===== src/rtl/tile_pkg.sv =====
// Package: tile_pkg
// Shared definitions for the tile write scheduler.
//   tile_t        - 2-bit tile type stored in the tile array
//   TILES_X/Y     - tile array geometry (8x8 tiles)
//   TILE_PX       - tile edge size in pixels
//   sched_state_t - scheduler FSM state encoding
//   tile_idx()    - {y, x} linear tile index
package tile_pkg;

    typedef enum logic [1:0] {
        BG      = 2'b00,
        CLEARED = 2'b01,
        GIFT    = 2'b10,
        WALL    = 2'b11
    } tile_t;

    localparam int unsigned TILES_X    = 8;
    localparam int unsigned TILES_Y    = 8;
    localparam int unsigned TILE_PX    = 80;
    localparam int unsigned TILE_COUNT = TILES_X * TILES_Y;

    typedef logic [1:0] sched_state_t;

    localparam sched_state_t ST_IDLE     = 2'd0;
    localparam sched_state_t ST_LOAD     = 2'd1;
    localparam sched_state_t ST_CLEAR    = 2'd2;
    localparam sched_state_t ST_GAMEOVER = 2'd3;

    function automatic logic [5:0] tile_idx(input logic [2:0] x, input logic [2:0] y);
        return {y, x};
    endfunction

endpackage


===== src/rtl/tile_write_scheduler_if.sv =====
// Interface: tile_write_scheduler_if
// Bundles the gift-removal request handshake and the tile array write port.
//   gift_req/gift_x/gift_y/gift_ready - removal request, accepted on req & ready
//   wr_en/wr_x/wr_y/wr_type           - tile array write strobe and payload
// Modports:
//   slave  - the scheduler (consumes requests, drives the write port)
//   master - the environment (collision logic + tile array)
interface tile_write_scheduler_if;

    logic       gift_req;
    logic [2:0] gift_x;
    logic [2:0] gift_y;
    logic       gift_ready;
    logic       wr_en;
    logic [2:0] wr_x;
    logic [2:0] wr_y;
    logic [1:0] wr_type;

    modport slave (
        input  gift_req, gift_x, gift_y,
        output gift_ready, wr_en, wr_x, wr_y, wr_type
    );

    modport master (
        output gift_req, gift_x, gift_y,
        input  gift_ready, wr_en, wr_x, wr_y, wr_type
    );

endinterface


===== src/rtl/gift_fifo.sv =====
// Module: gift_fifo
// Synchronous FIFO buffering gift-removal requests ({y, x} entries).
// Ports:
//   clk, reset - clock, asynchronous active-high reset
//   i_flush    - discard all entries (wins over push/pop)
//   i_push     - write i_wdata (ignored when full)
//   i_wdata    - entry to write
//   i_pop      - drop head entry (ignored when empty)
//   o_rdata    - head entry (valid when !o_empty)
//   o_full     - no free slot
//   o_empty    - no entry stored
module gift_fifo #(
    parameter int unsigned DEPTH = 4,
    parameter int unsigned WIDTH = 6
) (
    input  logic             clk,
    input  logic             reset,
    input  logic             i_flush,
    input  logic             i_push,
    input  logic [WIDTH-1:0] i_wdata,
    input  logic             i_pop,
    output logic [WIDTH-1:0] o_rdata,
    output logic             o_full,
    output logic             o_empty
);

    localparam int unsigned AW = (DEPTH > 1) ? $clog2(DEPTH) : 1;
    localparam int unsigned CW = AW + 1;

    logic [WIDTH-1:0] r_mem [DEPTH];
    logic [AW-1:0]    r_wr_ptr;
    logic [AW-1:0]    r_rd_ptr;
    logic [CW-1:0]    r_count;

    logic w_push;
    logic w_pop;

    // Flags come straight from the registered occupancy count.
    assign o_full  = (r_count == CW'(DEPTH));
    assign o_empty = (r_count == '0);
    assign o_rdata = r_mem[r_rd_ptr];

    assign w_push = i_push & ~o_full & ~i_flush;
    assign w_pop  = i_pop & ~o_empty & ~i_flush;

    always_ff @(posedge clk) begin
        if (w_push) begin
            r_mem[r_wr_ptr] <= i_wdata;
        end
    end

    always_ff @(posedge clk or posedge reset) begin
        if (reset) begin
            r_wr_ptr <= '0;
            r_rd_ptr <= '0;
            r_count  <= '0;
        end else if (i_flush) begin
            r_wr_ptr <= '0;
            r_rd_ptr <= '0;
            r_count  <= '0;
        end else begin
            if (w_push) begin
                r_wr_ptr <= r_wr_ptr + AW'(1);
            end
            if (w_pop) begin
                r_rd_ptr <= r_rd_ptr + AW'(1);
            end
            case ({w_push, w_pop})
                2'b10:   r_count <= r_count + CW'(1);
                2'b01:   r_count <= r_count - CW'(1);
                default: r_count <= r_count;
            endcase
        end
    end

endmodule


===== src/rtl/tile_write_scheduler.sv =====
// Module: tile_write_scheduler
// Owns the single write port of the 8x8 tile array and sequences three
// writers onto it: the level-load sweep from the level ROM, buffered
// gift-removal requests, and the end-game clear sweep. Tracks which tiles
// still hold a gift and reports when the last one is removed.
// Ports:
//   clk, reset        - clock, asynchronous active-high reset
//   start_level       - pulse: load level level_id into the array
//   level_id          - level to load, sampled with start_level
//   rom_addr          - {level, tile index} to the level ROM
//   rom_data          - tile type, valid one clk after rom_addr
//   end_game          - pulse: abort activity and clear the array
//   bus               - gift request handshake + tile array write port
//   busy              - LOAD or CLEAR sweep in progress
//   load_done         - 1-clk pulse with the registered write of the last tile
//   gift_count        - gifts still present (0..64)
//   all_gifts_cleared - 1-clk pulse when a removal takes gift_count to 0
module tile_write_scheduler
    import tile_pkg::*;
#(
    parameter int unsigned FIFO_DEPTH = 4,
    parameter int unsigned LEVEL_BITS = 2
) (
    input  logic                  clk,
    input  logic                  reset,
    input  logic                  start_level,
    input  logic [LEVEL_BITS-1:0] level_id,
    output logic [LEVEL_BITS+5:0] rom_addr,
    input  logic [1:0]            rom_data,
    input  logic                  end_game,
    tile_write_scheduler_if.slave bus,
    output logic                  busy,
    output logic                  load_done,
    output logic [6:0]            gift_count,
    output logic                  all_gifts_cleared
);

    // LOAD runs one extra clk beyond the last address to absorb ROM latency.
    localparam logic [6:0] LOAD_LAST  = 7'(TILE_COUNT);
    localparam logic [6:0] CLEAR_LAST = 7'(TILE_COUNT - 1);
    localparam logic [6:0] COUNT_MAX  = 7'(TILE_COUNT);

    sched_state_t          r_state;
    sched_state_t          w_next_state;
    logic [LEVEL_BITS-1:0] r_level;
    logic [6:0]            r_cnt;
    logic [5:0]            r_rom_idx;
    logic [63:0]           r_bitmap;
    logic [6:0]            r_gift_count;
    logic                  r_accept;
    logic                  r_wr_en;
    logic [2:0]            r_wr_x;
    logic [2:0]            r_wr_y;
    logic [1:0]            r_wr_type;
    logic                  r_load_done;
    logic                  r_all_clr;

    logic       w_enter_clear;
    logic       w_start;
    logic       w_pop;
    logic       w_push;
    logic       w_full;
    logic       w_empty;
    logic [5:0] w_head;
    logic       w_head_hit;

    assign w_enter_clear = end_game & ((r_state == ST_IDLE) | (r_state == ST_LOAD));
    assign w_start       = start_level & ~w_enter_clear & (r_state != ST_CLEAR);
    assign w_pop         = (r_state == ST_IDLE) & ~w_empty & ~end_game & ~start_level;
    assign w_push        = bus.gift_req & bus.gift_ready;
    assign w_head_hit    = r_bitmap[w_head];

    gift_fifo #(
        .DEPTH (FIFO_DEPTH),
        .WIDTH (6)
    ) u_gift_fifo (
        .clk     (clk),
        .reset   (reset),
        .i_flush (w_enter_clear),
        .i_push  (w_push),
        .i_wdata (tile_idx(bus.gift_x, bus.gift_y)),
        .i_pop   (w_pop),
        .o_rdata (w_head),
        .o_full  (w_full),
        .o_empty (w_empty)
    );

    assign rom_addr          = {r_level, r_cnt[5:0]};
    assign busy              = (r_state == ST_LOAD) | (r_state == ST_CLEAR);
    assign load_done         = r_load_done;
    assign gift_count        = r_gift_count;
    assign all_gifts_cleared = r_all_clr;
    // r_accept is 0 in reset and in CLEAR/GAMEOVER, so ready is too.
    assign bus.gift_ready    = r_accept & ~w_full;
    assign bus.wr_en         = r_wr_en;
    assign bus.wr_x          = r_wr_x;
    assign bus.wr_y          = r_wr_y;
    assign bus.wr_type       = r_wr_type;

    always_comb begin
        w_next_state = r_state;
        case (r_state)
            ST_IDLE: begin
                if (end_game) begin
                    w_next_state = ST_CLEAR;
                end else if (start_level) begin
                    w_next_state = ST_LOAD;
                end
            end
            ST_LOAD: begin
                if (end_game) begin
                    w_next_state = ST_CLEAR;
                end else if (start_level) begin
                    w_next_state = ST_LOAD;
                end else if (r_cnt == LOAD_LAST) begin
                    w_next_state = ST_IDLE;
                end
            end
            ST_CLEAR: begin
                if (r_cnt == CLEAR_LAST) begin
                    w_next_state = ST_GAMEOVER;
                end
            end
            ST_GAMEOVER: begin
                if (start_level) begin
                    w_next_state = ST_LOAD;
                end
            end
            default: w_next_state = ST_IDLE;
        endcase
    end

    always_ff @(posedge clk or posedge reset) begin
        if (reset) begin
            r_state      <= ST_IDLE;
            r_level      <= '0;
            r_cnt        <= '0;
            r_rom_idx    <= '0;
            r_bitmap     <= '0;
            r_gift_count <= '0;
            r_accept     <= 1'b0;
            r_wr_en      <= 1'b0;
            r_wr_x       <= '0;
            r_wr_y       <= '0;
            r_wr_type    <= '0;
            r_load_done  <= 1'b0;
            r_all_clr    <= 1'b0;
        end else begin
            r_state     <= w_next_state;
            r_accept    <= (w_next_state == ST_IDLE) | (w_next_state == ST_LOAD);
            r_wr_en     <= 1'b0;
            r_load_done <= 1'b0;
            r_all_clr   <= 1'b0;

            if (w_enter_clear) begin
                r_cnt        <= '0;
                r_bitmap     <= '0;
                r_gift_count <= '0;
            end else if (w_start) begin
                r_level      <= level_id;
                r_cnt        <= '0;
                r_bitmap     <= '0;
                r_gift_count <= '0;
            end else begin
                case (r_state)
                    ST_LOAD: begin
                        // r_rom_idx is the address whose data is on rom_data now.
                        r_rom_idx <= r_cnt[5:0];
                        if (r_cnt != '0) begin
                            r_wr_en   <= 1'b1;
                            r_wr_x    <= r_rom_idx[2:0];
                            r_wr_y    <= r_rom_idx[5:3];
                            r_wr_type <= rom_data;
                            if ((rom_data == GIFT) && (r_gift_count != COUNT_MAX)) begin
                                r_bitmap[r_rom_idx] <= 1'b1;
                                r_gift_count        <= r_gift_count + 7'd1;
                            end
                        end
                        if (r_cnt == LOAD_LAST) begin
                            r_load_done <= 1'b1;
                            r_cnt       <= '0;
                        end else begin
                            r_cnt <= r_cnt + 7'd1;
                        end
                    end
                    ST_CLEAR: begin
                        r_wr_en   <= 1'b1;
                        r_wr_x    <= r_cnt[2:0];
                        r_wr_y    <= r_cnt[5:3];
                        r_wr_type <= BG;
                        r_cnt     <= (r_cnt == CLEAR_LAST) ? 7'd0 : r_cnt + 7'd1;
                    end
                    ST_IDLE: begin
                        // Entries whose bit is already clear are dropped silently.
                        if (w_pop && w_head_hit) begin
                            r_wr_en          <= 1'b1;
                            r_wr_x           <= w_head[2:0];
                            r_wr_y           <= w_head[5:3];
                            r_wr_type        <= CLEARED;
                            r_bitmap[w_head] <= 1'b0;
                            if (r_gift_count != '0) begin
                                r_gift_count <= r_gift_count - 7'd1;
                                if (r_gift_count == 7'd1) begin
                                    r_all_clr <= 1'b1;
                                end
                            end
                        end
                    end
                    default: ;
                endcase
            end
        end
    end

endmodule


===== src/flat_wrapper.sv =====
// flat-port wrapper written by rule: the top's interface ports become plain ports
module tile_write_scheduler_flat import tile_pkg::*;
#(
    parameter int unsigned FIFO_DEPTH = 4,
    parameter int unsigned LEVEL_BITS = 2
)
  (clk, reset, start_level, level_id, rom_addr, rom_data, end_game, busy, load_done, gift_count, all_gifts_cleared, bus_gift_req, bus_gift_x, bus_gift_y, bus_gift_ready, bus_wr_en, bus_wr_x, bus_wr_y, bus_wr_type);
  tile_write_scheduler_if bus_i ();
  input  logic clk;
  input  logic reset;
  input  logic start_level;
  input  logic [LEVEL_BITS-1:0] level_id;
  output logic [LEVEL_BITS+5:0] rom_addr;
  input  logic [1:0] rom_data;
  input  logic end_game;
  output logic busy;
  output logic load_done;
  output logic [6:0] gift_count;
  output logic all_gifts_cleared;
  input wire logic [$bits(bus_i.gift_req)-1:0] bus_gift_req;
  input wire logic [$bits(bus_i.gift_x)-1:0] bus_gift_x;
  input wire logic [$bits(bus_i.gift_y)-1:0] bus_gift_y;
  output wire logic [$bits(bus_i.gift_ready)-1:0] bus_gift_ready;
  output wire logic [$bits(bus_i.wr_en)-1:0] bus_wr_en;
  output wire logic [$bits(bus_i.wr_x)-1:0] bus_wr_x;
  output wire logic [$bits(bus_i.wr_y)-1:0] bus_wr_y;
  output wire logic [$bits(bus_i.wr_type)-1:0] bus_wr_type;
  assign bus_i.gift_req = bus_gift_req;
  assign bus_i.gift_x = bus_gift_x;
  assign bus_i.gift_y = bus_gift_y;
  assign bus_gift_ready = bus_i.gift_ready;
  assign bus_wr_en = bus_i.wr_en;
  assign bus_wr_x = bus_i.wr_x;
  assign bus_wr_y = bus_i.wr_y;
  assign bus_wr_type = bus_i.wr_type;
  tile_write_scheduler #(.FIFO_DEPTH(FIFO_DEPTH), .LEVEL_BITS(LEVEL_BITS)) u_core (.clk(clk), .reset(reset), .start_level(start_level), .level_id(level_id), .rom_addr(rom_addr), .rom_data(rom_data), .end_game(end_game), .bus(bus_i), .busy(busy), .load_done(load_done), .gift_count(gift_count), .all_gifts_cleared(all_gifts_cleared));
endmodule

===== config.mk =====
export PLATFORM = asap7
export DESIGN_NAME = tile_write_scheduler_flat
export DESIGN_NICKNAME = d
export VERILOG_FILES = /design/src/rtl/tile_pkg.sv /design/src/rtl/tile_write_scheduler_if.sv /design/src/rtl/gift_fifo.sv /design/src/rtl/tile_write_scheduler.sv /design/src/flat_wrapper.sv
export SDC_FILE = /design/constraint.sdc
export NUM_CORES = 1
export LEC_CHECK = 0
export BUFFER_PORTS_ARGS = -buffer_cell BUFx2_ASAP7_75t_R
export CORE_MARGIN = 2
export CORE_UTILIZATION = 55
export CORNER = TC
export DETAILED_ROUTE_END_ITERATION = 16
export GPL_TIMING_DRIVEN = 0
export PLACE_DENSITY = 0.86
export SYNTH_ARGS = -nofsm -noshare
export SYNTH_HDL_FRONTEND = slang
export SYNTH_SLANG_ARGS = --single-unit
export TNS_END_PERCENT = 20

===== constraint.sdc =====
# times in ps, capacitances in fF
create_clock -name clk -period 720 [get_ports clk]
set_input_delay 72 -clock clk [delete_from_list [all_inputs] [get_ports clk]]
set_output_delay 72 -clock clk [all_outputs]
set_load 5 [all_outputs]

==> qor.yml, run 1 <==
power_and_ir_drop:
  pwr-share-comb_pct: 10.1
  vdd_drop_max_uv: 1780
  netSwitchingPower_mw: 0.152
  p_leak_nw: 120
  p_seq_share_pct: 40.0
  intPower_mw: 0.339
  switching_share_pct: 31.0
  power.share.clock_pct: 49.9
  power.density_nw_per_um2: 3540
routing:
  post-route-drc-count: 0
  routed_via_density: 8.17
  ant_nets: 0
  wl_per_cell_um: 2.54
  vias: 9389
  drtIter0Drc: 314
  firstDrtPassIters: 4
  totalWireLength_um: 2910
logic_synthesis:
  yosys-top-cells-area: "DFFASRHQNx1 34%, OA21x2 8.5%, AOI21x1 7.9%"
  yosysSeqAreaShare_pct: 39.9
  yosys_warnings: 1
  synth_async_sr_flop_share_pct: 81.7
  synth.distinct_cells: 44
  synth_top_area_share_pct: 34.0
  synth_area_um2: 119
  synth_commonest_cells: "107 x DFFASRHQNx1, 99 x OA21x2, 98 x AO21x1, 81 x AOI21x1, 72 x INVx1"
  synthCells: 860
  synth_most_common_cell: "DFFASRHQNx1"
  synth_top_area_cell: "DFFASRHQNx1"
  syn_avg_cell_area_um2: 0.139
  synth_seq_cells: 131
  synth_ff_type: "DFFASRHQNx1"
cells_and_area:
  insertedDiodeCount: 0
  layout-drive-gt1-share_pct: 32.6
  finalNetCount: 1045
  area_growth_pct: 16.3
  fin_area_um2: 139
timing:
  worst_pin_slew_ps: 114
  rsz0062_at_grt: "false"
  max_freq_mhz: 1850
  setup_viol: 0
  hold_violations: 0
  relSlewSlack_pct: 64.5
  skew_ps: 7.13
  fin_crit_sh_pct: 75.1
  min_period_ps: 541
  fin_tns_setup_ps: 0
  maxSlewViolCount: 0
place:
  place_area_um2: 131
  gp_congestion: 0.585
  dpl.hpwl_um: 2050
  numPortBuffers: 42
clock_tree:
  clock-sinks: 131
  post-cts-setup-buffers: 0
  clockBufferDepth: 2
  cts_tree: "built"
  clk_latency_ps: 88
  htree_num_levels: 4
  clkTransAtPathRegs_ps: 18
  cts.repair.resized: 0
  cts_made_buffers: 17
  cts_root_buffer: "BUFx4"
status:
  status: "complete, no violations"
critical_path:
  crit_path_end_kind: "flop"
  cp.arrival_ps: 618
  worst-r2r-setup-slack_ps: 179
  required_ps: 797
  r2r_cells: 14
  critPathKind: "reg2reg"
  start_kind: "flop"
  cp_max_fo: 10
floorplanning:
  rows: 53
  coreArea_um2: 209
  start_util_pct: 56.9
  fp.dieH_um: 18.7
  fp.dieArea_um2: 351
  num_io_pins: 43
  die_w_um: 18.7
global_routing:
  grt_overflow_total: 0
  grt_usage_pct: 10.0
  grt_pass1_vias: 8320
  grt_max_degree: 46
  grt_first_pass_wirelength_um: 4460
hold_path:
  hp-class: "in2async"
flow_run:
  maxCapViolCount: 0
[final timing paths]
path	from	end
setup / recovery	u_core.u_gift_fifo.r_rd_ptr[0]$_DFFE_PP0P_	u_core.r_bitmap[31]$_DFFE_PP0P_
hold / removal	reset	u_core.r_bitmap[4]$_DFFE_PP0P_
setup reg to reg	u_core.u_gift_fifo.r_rd_ptr[0]$_DFFE_PP0P_	u_core.r_bitmap[31]$_DFFE_PP0P_
hold reg to reg	u_core.u_gift_fifo.r_mem[1][5]$_DFFE_PP_	u_core.u_gift_fifo.r_mem[1][5]$_DFFE_PP_
max in group asynchronous	reset	u_core.r_bitmap[31]$_DFFE_PP0P_
min in group clk	bus_gift_y[1]	u_core.u_gift_fifo.r_mem[1][4]$_DFFE_PP_
[state kept, by name, summed over array words and instances, names as in the netlist]
signal and count:
u_core.r_bitmap 64, u_core.r_accept 1, u_core.r_state 2, u_core.bus.wr_en 1, u_core.all_gifts_cleared 1, u_core.u_gift_fifo.r_count 3, u_core.bus.wr_type 2, u_core.gift_count 7
u_core.bus.wr_x 3, u_core.u_gift_fifo.r_rd_ptr 2, u_core.r_rom_idx 6, u_core.r_cnt 7, u_core.load_done 1, u_core.u_gift_fifo.r_mem 24, u_core.bus.wr_y 3, u_core.u_gift_fifo.r_wr_ptr 2
u_core.r_level 2
[kinds of logic (layout without fill, tap and decap cells)]
family	after synthesis	after routing	synth area share (%)
buffers and inverters	126	203	6.94
flip-flops	131	131	39.9
AND/OR/NAND/NOR	234	234	18.2
other	1	107	0.0367
AO/OA/AOI/OAI	354	354	33.0
XOR/XNOR	14	14	1.88
[layout by cell type (no fill, tap or decap), types with 3 or more instances in the layout]
cell type	netlist	layout
AND2x2	37	37
AND2x4	4	4
AND3x1	29	29
AND4x1	18	18
AND5x1	4	4
AO211x2	10	10
AO21x1	98	98
AO221x1	10	10
AOI211x1	7	7
AOI21x1	81	81
BUFx10	0	16
BUFx12f	4	4
BUFx2	34	77
BUFx24	0	3
BUFx3	8	8
BUFx6f	4	4
CKINVDCx6p67	0	5
DFFASRHQNx1	107	107
DFFHQNx1	24	24
INVx1	72	71
INVx3	2	3
NAND2x1	42	42
NOR2x1	17	17
OA211x2	22	22
OA21x2	99	99
OA22x2	3	3
OA33x2	5	5
OAI21x1	10	10
OR2x2	10	10
OR3x1	50	50
OR4x1	12	12
OR5x1	7	7
TIEHIx1	1	107
XNOR2x2	12	12
[layout make-up]
| cell class | count | area, µm² |
|---|---|---|
| Fill cell | 1058 | 70.8 |
| Multi-Input combinational cell | 602 | 63.4 |
| Sequential cell | 131 | 47.6 |
| Buffer | 51 | 4.93 |
| Tie cell | 107 | 4.68 |
| Timing Repair Buffer | 45 | 4.01 |
| Clock inverter | 14 | 3.82 |
| Clock buffer | 18 | 3.81 |
| Inverter | 75 | 3.38 |
| Tap cell | 106 | 3.09 |
[power by group through the flow]
stage               registers [mW]  clock network [mW]  logic (mW)
floorplan                    0.200                   0      0.0405
CTS                          0.196               0.244      0.0489
detailed placement           0.201                   0      0.0489
global route                 0.197               0.252      0.0517
finish                       0.196               0.245      0.0495
global placement             0.202                   0      0.0465
[per-stage QoR]
step / utilization, % / total power, mW / setup WS [ps] / hold slack, ps / cells
after floorplan: - / 0.240 / 251 / 52.3 / 966
after global placement: 62.1 / 0.248 / 185 / 54.6 / 1114
after detailed placement: 62.5 / 0.250 / 185 / 55.1 / 1116
after CTS: 66.2 / 0.489 / 184 / 1.62 / 1148
after global routing: 66.2 / 0.500 / 164 / 0.658 / 1149
final: 66.2 / 0.491 / 179 / 0.246 / 1149
[timing repair]
| item | CTS | global route |
|---|---|---|
| hold endpoints to repair | 0 | 1 |
| hold buffers | 0 | 1 |
| setup endpoints to repair | 0 | 0 |
[critical path: stages (launching register included)]
cell	delay [ps]
DFFASRHQNx1	72
INVx3	22
BUFx6f	26
AOI211x1	60
OR4x1	79
OA33x2	53
OA21x2	19
AO21x1	25
NAND3x1	23
OA21x2	31
OR2x2	20
BUFx3	24
BUFx12f	24
BUFx12f	24
AOI21x1	13
[layer usage]
| metal | track usage, % | wire length [µm] | up-vias |
|---|---|---|---|
| M1 | - | - | 3313 |
| M2 | 22.0 | 912 | 5091 |
| M3 | 21.5 | 1510 | 898 |
| M4 | 3.21 | 428 | 83 |
| M5 | 1.92 | 64 | 4 |
| M6 | 0 | 0 | 0 |
| M7 | 0 | 0 | - |
Power figures use the tool's default switching activity.
==> run 2: changes to the inputs <==
--- a/config.mk
+++ b/config.mk
@@ -5,13 +5,14 @@
 export SDC_FILE = /design/constraint.sdc
 export NUM_CORES = 1
 export LEC_CHECK = 0
+export ABC_AREA = 1
 export BUFFER_PORTS_ARGS = -buffer_cell BUFx2_ASAP7_75t_R
 export CORE_MARGIN = 2
 export CORE_UTILIZATION = 55
 export CORNER = TC
 export DETAILED_ROUTE_END_ITERATION = 16
 export GPL_TIMING_DRIVEN = 0
-export PLACE_DENSITY = 0.86
+export PLACE_DENSITY = 0.88
 export SYNTH_ARGS = -nofsm -noshare
 export SYNTH_HDL_FRONTEND = slang
 export SYNTH_SLANG_ARGS = --single-unit
==> constraint.sdc (replaced) <==
# times in ps, capacitances in fF
create_clock -name clk -period 443 [get_ports clk]
set_input_delay 44.3 -clock clk [delete_from_list [all_inputs] [get_ports clk]]
set_output_delay 44.3 -clock clk [all_outputs]
set_load 5 [all_outputs]
==> run 2 against run 1 <==
The flow now finishes with violations (setup timing). Worst hold slack better by 2.0 ps. Flip-flop and latch count unchanged. First-iteration DRC count up 13%. Critical path depth up 5. Maximum frequency up 11%. Total power rose to 5.4 times the previous value. Clock power up 55%.
==> qor.yml, run 2 <==
status:
  status: "complete, but fails checks"
  violations: "setup timing"
cells_and_area:
  layout-drive-gt1-share_pct: 25.7  # -6.9 points
  insertedDiodeCount: 0  # unchanged
  area_growth_pct: 23.1
  top_regs: "u_core.r_bitmap: 64 flops, u_core.u_gift_fifo.r_mem: 24 flops"
  layout_common_cells: "197 x INVx1, 188 x OAI21x1, 114 x AO21x1"
  largest_reg_flops: 64  # unchanged
  top_register: "u_core.r_bitmap"
  fin_util_pct: 69.5  # +3.2 points
  finalNetCount: 1467  # +40%
  final_common_cell: "INVx1"
clock_tree:
  cts_tree: "built"
  clk_latency_ps: 89  # about the same
  clockBufferDepth: 2  # unchanged
  clock-sinks: 131  # unchanged
  clkTransAtPathRegs_ps: 22  # +4 ps
  cts_root_buffer: "BUFx4"
  cts_made_buffers: 17  # unchanged
  htree_num_levels: 4  # unchanged
place:
  gp_congestion: 0.653  # +12%
  dp_slack_ps: -58.5  # -244 ps
  numPortBuffers: 42  # unchanged
  dpl.hpwl_um: 2630  # +28%
power_and_ir_drop:
  pwr-share-comb_pct: 68.0  # +58 points
  vdd_drop_max_uv: 6500  # +270%
  p_leak_nw: 159  # +32%
  switching_share_pct: 51.7  # +21 points
  p_seq_share_pct: 17.5  # -23 points
  power.density_nw_per_um2: 14700  # +320%
  netSwitchingPower_mw: 1.36  # +790%
  intPower_mw: 1.27  # +270%
  power.share.clock_pct: 14.4  # -36 points
global_routing:
  grt_overflow_total: 0  # unchanged
  grt_first_pass_wirelength_um: 5940  # +33%
  grt_usage_pct: 11.4  # +1.3 points
  grt_pass1_vias: 11249  # +35%
  grt_max_degree: 44  # -4.3%
logic_synthesis:
  yosysSeqAreaShare_pct: 32.8  # -7.1 points
  synth_top_area_cell: "DFFASRHQNx1"
  synthCells: 1192  # +39%
  synth_most_common_cell: "INVx1"
  synth_top_area_share_pct: 27.9  # -6.1 points
  synth_async_sr_flop_share_pct: 81.7  # unchanged
  synth_ff_type: "DFFASRHQNx1"
  synth.distinct_cells: 37  # -16%
  yosys_warnings: 1  # unchanged
  synth_commonest_cells: "202 x INVx1, 188 x OAI21x1, 114 x AO21x1, 113 x NAND2x1, 112 x AOI21x1"
  synth_seq_cells: 131  # unchanged
  synth_area_um2: 145  # +22%
  yosys-top-cells-area: "DFFASRHQNx1 28%, OAI21x1 15%, AOI21x1 9.0%"
  syn_avg_cell_area_um2: 0.122  # -12%
critical_path:
  crit_path_end_kind: "flop"
  reg2reg_to: "u_core.r_bitmap[0]$_DFFE_PP0P_"
  cp.arrival_ps: 549  # -69 ps
  r2r-start: "u_core.u_gift_fifo.r_rd_ptr[0]$_DFFE_PP0P_"
  cp-endpoint: "u_core.r_bitmap[0]$_DFFE_PP0P_"
  start_kind: "flop"
  startpoint: "u_core.u_gift_fifo.r_rd_ptr[0]$_DFFE_PP0P_"
  critPathKind: "reg2reg"
  r2r_cells: 19  # +5
  required_ps: 506  # -291 ps
  worst-r2r-setup-slack_ps: -43  # -222 ps
  cp_max_fo: 7  # -3
timing:
  fin_crit_sh_pct: 110  # +35 points
  worst_slack_ps: -42.9  # -222 ps
  rsz0062_at_grt: "true"
  max_freq_mhz: 2060  # +11%
  worst_pin_slew_ps: 128  # +13.8 ps
  min_period_ps: 486  # -54.9 ps
  skew_ps: 8.34  # +1.21 ps
  relSlewSlack_pct: 60.1  # -4.3 points
  hold_violations: 0  # unchanged
  maxSlewViolCount: 0  # unchanged
  setup_viol: 80  # +80
routing:
  m2Wirelength_um: 1150  # +27%
  wl_per_cell_um: 2.61  # +3.0%
  routed_via_density: 7.94  # -2.8%
  route.m3.wl_um: 2100  # +39%
  firstDrtPassIters: 4  # unchanged
  drtIter0Drc: 356  # +13%
  vias: 12574  # +34%
  totalWireLength_um: 4140  # +42%
  post-route-drc-count: 0  # unchanged
  route.m4.wl_um: 687  # +61%
  ant_nets: 0  # unchanged
floorplanning:
  fp.dieH_um: 20.2  # +8.1%
  num_io_pins: 43  # unchanged
  coreArea_um2: 257  # +23%
  rows: 59  # +11%
  start_util_pct: 56.4  # -0.52 points
  fp.dieArea_um2: 410  # +17%
  die_w_um: 20.2  # +8.1%
flow_run:
  maxCapViolCount: 0  # unchanged
hold_path:
  hp-class: "in2reg"
  whs_path_depth: 3
==> run 2: cell types whose count changed after synthesis, moves of 11 or more <==
cell / delta
OR3x1: -42
OAI21x1: +178
OA21x2: -86
NOR2x1: +54
NAND2x1: +71
AND4x1: -15
OA211x2: +42
INVx1: +130
AO21x1: +16
XNOR2x2: -11
AOI21x1: +31
AND3x1: +18
==> run 2: metal layers <==
metal | share of wire, % | GRT usage [%]
M2 | 28 | 23.2
M3 | 51 | 23.8
M4 | 17 | 4.89
M5 | 4.1 | 3.31
M6 | 0.19 | 0.133
M7 | 0.29 | 0.138
==> run 2: logic make-up (layout without fill, tap and decap cells) <==
family,count (synthesis),in the layout,share of synthesized area [%]
compound gates,503,503,38.2
simple gates,284,284,17.7
buf+inv,271,438,11.1
flops,131,131,32.8
xor+xnor,2,2,0.221
other cells,1,107,0.0301
==> run 2: how the worst min path moves through the flow <==
| stage | from | end | slack [ps] |
|---|---|---|---|
| finish | end_game | u_core.r_accept$_DFF_PP0_ | 2 |
| global route | rom_data[0] | u_core.bus.wr_type[0]$_DFFE_PP0P_ | 0.1 |
| CTS | end_game | u_core.r_accept$_DFF_PP0_ | 2 |
| detailed placement | u_core.r_bitmap[20]$_DFFE_PP0P_ | u_core.r_bitmap[20]$_DFFE_PP0P_ | 56 |
| global placement | u_core.r_bitmap[14]$_DFFE_PP0P_ | u_core.r_bitmap[14]$_DFFE_PP0P_ | 56 |
| floorplan | level_id[0] | u_core.r_level[0]$_DFFE_PP0P_ | 52 |
==> run 2: per-stage QoR <==
step / area, µm² / total power [mW] / cells / TNS [ps] / hold slack [ps]
4_1_cts: 175 / 2.44 / 1565 / -638 / 1.79
2_1_floorplan: 150 / 1.61 / 1298 / -28.9 / 52.2
5_1_grt: 179 / 2.67 / 1583 / -3786 / 0.0960
6_report: 179 / 2.63 / 1583 / -2952 / 2.25
3_3_place_gp: 156 / 1.81 / 1458 / -3703 / 55.9
3_5_place_dp: 157 / 1.83 / 1460 / -3961 / 56.4
==> run 2: final cells by class <==
cell class	instances	area [µm²]
Tap cell	118	3.44
Clock buffer	17	3.37
Multi-Input combinational cell	789	83.1
Timing Repair Buffer	136	14.2
Inverter	206	9.36
Sequential cell	131	47.6
Fill cell	1025	78.6
Buffer	64	8.95
Clock inverter	15	4.01
Tie cell	107	4.68
==> run 2: power groups by stage <==
stage	clock network (mW)	registers, mW	logic [mW]
floorplan	0	0.456	1.15
global placement	0	0.463	1.35
detailed placement	0	0.464	1.36
CTS	0.378	0.458	1.61
global route	0.391	0.464	1.82
finish	0.380	0.460	1.79
==> run 2: timing repair <==
action                     4_1_cts  5_1_grt
gates resized for setup         97       46
pin swaps                       29       21
hold buffers                    21        0
setup endpoints to repair       80       80
hold endpoints to repair        59        0
setup buffers                   45       12
cloned                           7        8
==> run 2: worst max-delay path: stages, from the launching register on <==
cell         delay, ps
DFFASRHQNx1         62
BUFx6f              28
BUFx6f              22
OAI21x1             18
NOR2x2              29
BUFx6f              30
OAI21x1             19
INVx1               13
OAI21x1             16
AOI21x1             17
OAI21x1             21
NAND2x1             14
NOR2x1              14
NAND2x1             17
AOI21x1             21
AOI21x1             17
BUFx6f              27
BUFx12f             24
BUFx12f             23
OAI21x1             12
==> run 3: changes to the inputs <==
--- a/config.mk
+++ b/config.mk
@@ -15,5 +15,7 @@
 export PLACE_DENSITY = 0.88
 export SYNTH_ARGS = -nofsm -noshare
 export SYNTH_HDL_FRONTEND = slang
+export SYNTH_HIERARCHICAL = 1
+export SYNTH_MINIMUM_KEEP_SIZE = 0
 export SYNTH_SLANG_ARGS = --single-unit
 export TNS_END_PERCENT = 20
==> constraint.sdc (replaced) <==
# times in ps, capacitances in fF
create_clock -name clk -period 443 [get_ports clk]
set_input_delay 44.3 -clock clk [delete_from_list [all_inputs] [get_ports clk]]
set_output_delay 44.3 -clock clk [all_outputs]
set_load 10 [all_outputs]
==> run 3 against run 2 <==
Highest routed layer unchanged. Final cell count up 8.1%. Die area is 9.2% higher. Critical path depth up 3. Clock power up 4%. Total power down 75%. Non-clock buffer count fell by 38. Sequential share of layout area fell by 1.4 points. Clock skew fell by 1.6 ps. The run still ends with setup timing unresolved. Flip-flop and latch count is the same. Combinational power is 98% lower. Worst hold slack improved by 3.1 ps. Global-route usage fell by 0.95 points.
==> qor.yml, run 3 <==
critical_path:
  required_ps: 507  # about the same
  cp.arrival_ps: 597  # +48 ps
  critPathKind: "reg2reg"
  cp_max_fo: 6  # -1
  crit_path_end_kind: "flop"
  r2r_cells: 22  # +3
  start_kind: "flop"
routing:
  route.m3.wl_um: 2080  # -1.1%
  drtIter0Drc: 333  # -6.5%
  ant_nets: 0  # unchanged
  routed_via_density: 7.43  # -6.5%
  route.m4.wl_um: 564  # -18%
  totalWireLength_um: 3980  # -3.8%
  firstDrtPassIters: 4  # unchanged
  m2Wirelength_um: 1220  # +5.4%
  vias: 12713  # +1.1%
  post-route-drc-count: 0  # unchanged
  wl_per_cell_um: 2.32  # -11%
status:
  status: "complete, but fails checks"
  violations: "setup timing"
floorplanning:
  die_w_um: 21.2  # +4.5%
  start_util_pct: 56.7  # +0.27 points
  fp.dieArea_um2: 448  # +9.2%
  rows: 62  # +5.1%
  coreArea_um2: 286  # +11%
  num_io_pins: 43  # unchanged
  fp.dieH_um: 21.2  # +4.5%
logic_synthesis:
  yosysSeqAreaShare_pct: 29.4  # -3.4 points
  syn_avg_cell_area_um2: 0.119  # -2.5%
  yosys_warnings: 34  # +33
  synth_top_area_cell: "DFFASRHQNx1"
  synth_top_area_share_pct: 25.0  # -2.9 points
  synth_commonest_cells: "233 x NAND2x1, 183 x AO21x1, 165 x INVx1, 125 x NOR2x1, 125 x OAI21x1"
  synthCells: 1364  # +14%
  synth_async_sr_flop_share_pct: 81.7  # unchanged
  synth_ff_type: "DFFASRHQNx1"
  synth_seq_cells: 131  # unchanged
  synth.distinct_cells: 37  # unchanged
  yosys-top-cells-area: "DFFASRHQNx1 25%, NAND2x1 13%, AO21x1 9.9%"
  synth_area_um2: 162  # +12%
  synth_most_common_cell: "NAND2x1"
clock_tree:
  clockBufferDepth: 2  # unchanged
  clk_latency_ps: 86  # -2 ps
  cts_tree: "built"
  cts_root_buffer: "BUFx4"
  cts_made_buffers: 17  # unchanged
  htree_num_levels: 4  # unchanged
  clkTransAtPathRegs_ps: 17  # -5 ps
  clock-sinks: 131  # unchanged
flow_run:
  maxCapViolCount: 0  # unchanged
place:
  dpl.hpwl_um: 2680  # +2.0%
  gp_congestion: 0.591  # -9.4%
  dp_slack_ps: -107  # -48.3 ps
  place_area_um2: 174  # +11%
  numPortBuffers: 42  # unchanged
power_and_ir_drop:
  intPower_mw: 0.462  # -64%
  p_seq_share_pct: 35.4  # +18 points
  power.share.clock_pct: 60.4  # +46 points
  finalPower_mw: 0.657  # -75%
  switching_share_pct: 29.6  # -22 points
  netSwitchingPower_mw: 0.195  # -86%
  p_leak_nw: 193  # +22%
  pwr-share-comb_pct: 4.2  # -64 points
  power.density_nw_per_um2: 3490  # -76%
  vdd_drop_max_uv: 2920  # -55%
timing:
  worst_slack_ps: -89.4  # -46.5 ps
  setup_viol: 81  # +1.3%
  worst_pin_slew_ps: 129  # +1.21 ps
  fin_crit_sh_pct: 120  # +10 points
  maxSlewViolCount: 0  # unchanged
  hold_violations: 0  # unchanged
  rsz0062_at_grt: "true"
  skew_ps: 6.75  # -1.59 ps
  max_freq_mhz: 1880  # -8.7%
  relSlewSlack_pct: 59.8  # -0.38 points
  min_period_ps: 532  # +46.5 ps
cells_and_area:
  insertedDiodeCount: 0  # unchanged
  finalNetCount: 1589  # +8.3%
  top_register: "u_core/r_bitmap"
  layout-drive-gt1-share_pct: 23.1  # -2.5 points
  fin_util_pct: 66.0  # -3.5 points
  largest_reg_flops: 64  # unchanged
  layout_common_cells: "208 x NAND2x1, 183 x AO21x1, 162 x INVx1"
  fin_area_um2: 188  # +5.5%
  final_common_cell: "NAND2x1"
  top_regs: "u_core/r_bitmap: 64 flops, u_core/u_gift_fifo/r_mem: 24 flops"
  area_growth_pct: 16.4
global_routing:
  use_m2_pct: 21.8  # -1.4 points
  grt_overflow_total: 0  # unchanged
  grt_usage_pct: 10.4  # -0.95 points
  use_m4_pct: 3.59  # -1.3 points
  grt_first_pass_wirelength_um: 6040  # +1.7%
  globalRoutem3Util_pct: 22.6  # -1.2 points
  grt_max_degree: 41  # -6.8%
  grt.busiest_layer: "M3"
  grt_pass1_vias: 11497  # +2.2%
hold_path:
  hp-class: "in2reg"
  whs_path_depth: 3  # unchanged
## run 3: final timing paths
path	to	from	slack, ps
max	u_core/r_bitmap[18]$_DFFE_PP0P_	u_core/u_gift_fifo/r_rd_ptr[0]$_DFFE_PP0P_	-89
min	u_core/u_gift_fifo/r_mem[3][2]$_DFFE_PP_	bus_gift_x[2]	5
max reg2reg	u_core/r_bitmap[18]$_DFFE_PP0P_	u_core/u_gift_fifo/r_rd_ptr[0]$_DFFE_PP0P_	-89
min reg2reg	u_core/r_cnt[1]$_DFFE_PP0P_	u_core/r_cnt[1]$_DFFE_PP0P_	64
max in group asynchronous	u_core/r_bitmap[47]$_DFFE_PP0P_	reset	329
min in group asynchronous	u_core/u_gift_fifo/r_count[1]$_DFFE_PP0P_	reset	6
## run 3: layout make-up
type	instances	area [µm²]
multi-input combinational	983	99.7
inverter	172	7.86
buffer	76	10.4
clock buffer	19	4.24
tie	107	4.68
clock inverter	13	2.00
sequential	131	47.6
tap	124	3.62
fill	1264	97.2
timing repair buffer	86	8.44
## run 3: worst max-delay path, stage by stage (launching register included)
cell         delay, ps
DFFASRHQNx1         77
INVx2               19
BUFx6f              22
BUFx6f              17
AO21x1              20
NAND2x1             13
BUFx6f              24
BUFx6f              22
BUFx3               20
AND2x2              24
NOR2x1              13
NAND2x1             12
NAND2x1             17
OAI21x1             14
NAND2x1             18
NOR2x1              17
AOI21x1             19
OAI21x1             17
AOI21x1             30
BUFx10              35
BUFx12f             24
NAND2x2             11
NAND2x2             11
## run 3: kinds of logic (layout without fill, tap and decap cells)
family,count (synthesis),count (layout),synth area share (%)
simple gates,588,588,35.4
compound gates,395,395,25.3
buf+inv,248,366,9.94
flops,131,131,29.4
other cells,2,107,0.0540
## run 3: metrics by stage
stage	instances	hold WS, ps	TNS [ps]
floorplan	1469	37.9	-2330
global placement	1635	59.4	-7556
detailed placement	1637	63.1	-8038
CTS	1705	0.184	-5094
global route	1711	0.0281	-7322
finish	1711	5.38	-6352
## run 3: repair_timing
| item | CTS | global route |
|---|---|---|
| hold buffers | 17 | 4 |
| resized for setup | 56 | 25 |
| setup endpoints to repair | 80 | 81 |
| gates cloned | 7 | 0 |
| hold endpoints to repair | 61 | 9 |
| setup buffers | 12 | 2 |
| pin swaps | 16 | 24 |
## run 3: metal layers
layer  up-vias  part of all wire (%)
M1        4715                     -
M2        6803                    31
M3        1065                    52
M4         122                    14
M5           4                   2.8
M6           4                     0
M7           -                  0.23
## run 3: power groups by stage
stage,clock (mW),sequential [mW],combinational [mW]
after floorplan,0,0.239,0.0152
after global placement,0,0.239,0.0200
after detailed placement,0,0.239,0.0225
after CTS,0.396,0.233,0.0260
after global routing,0.407,0.232,0.0296
final,0.397,0.233,0.0278
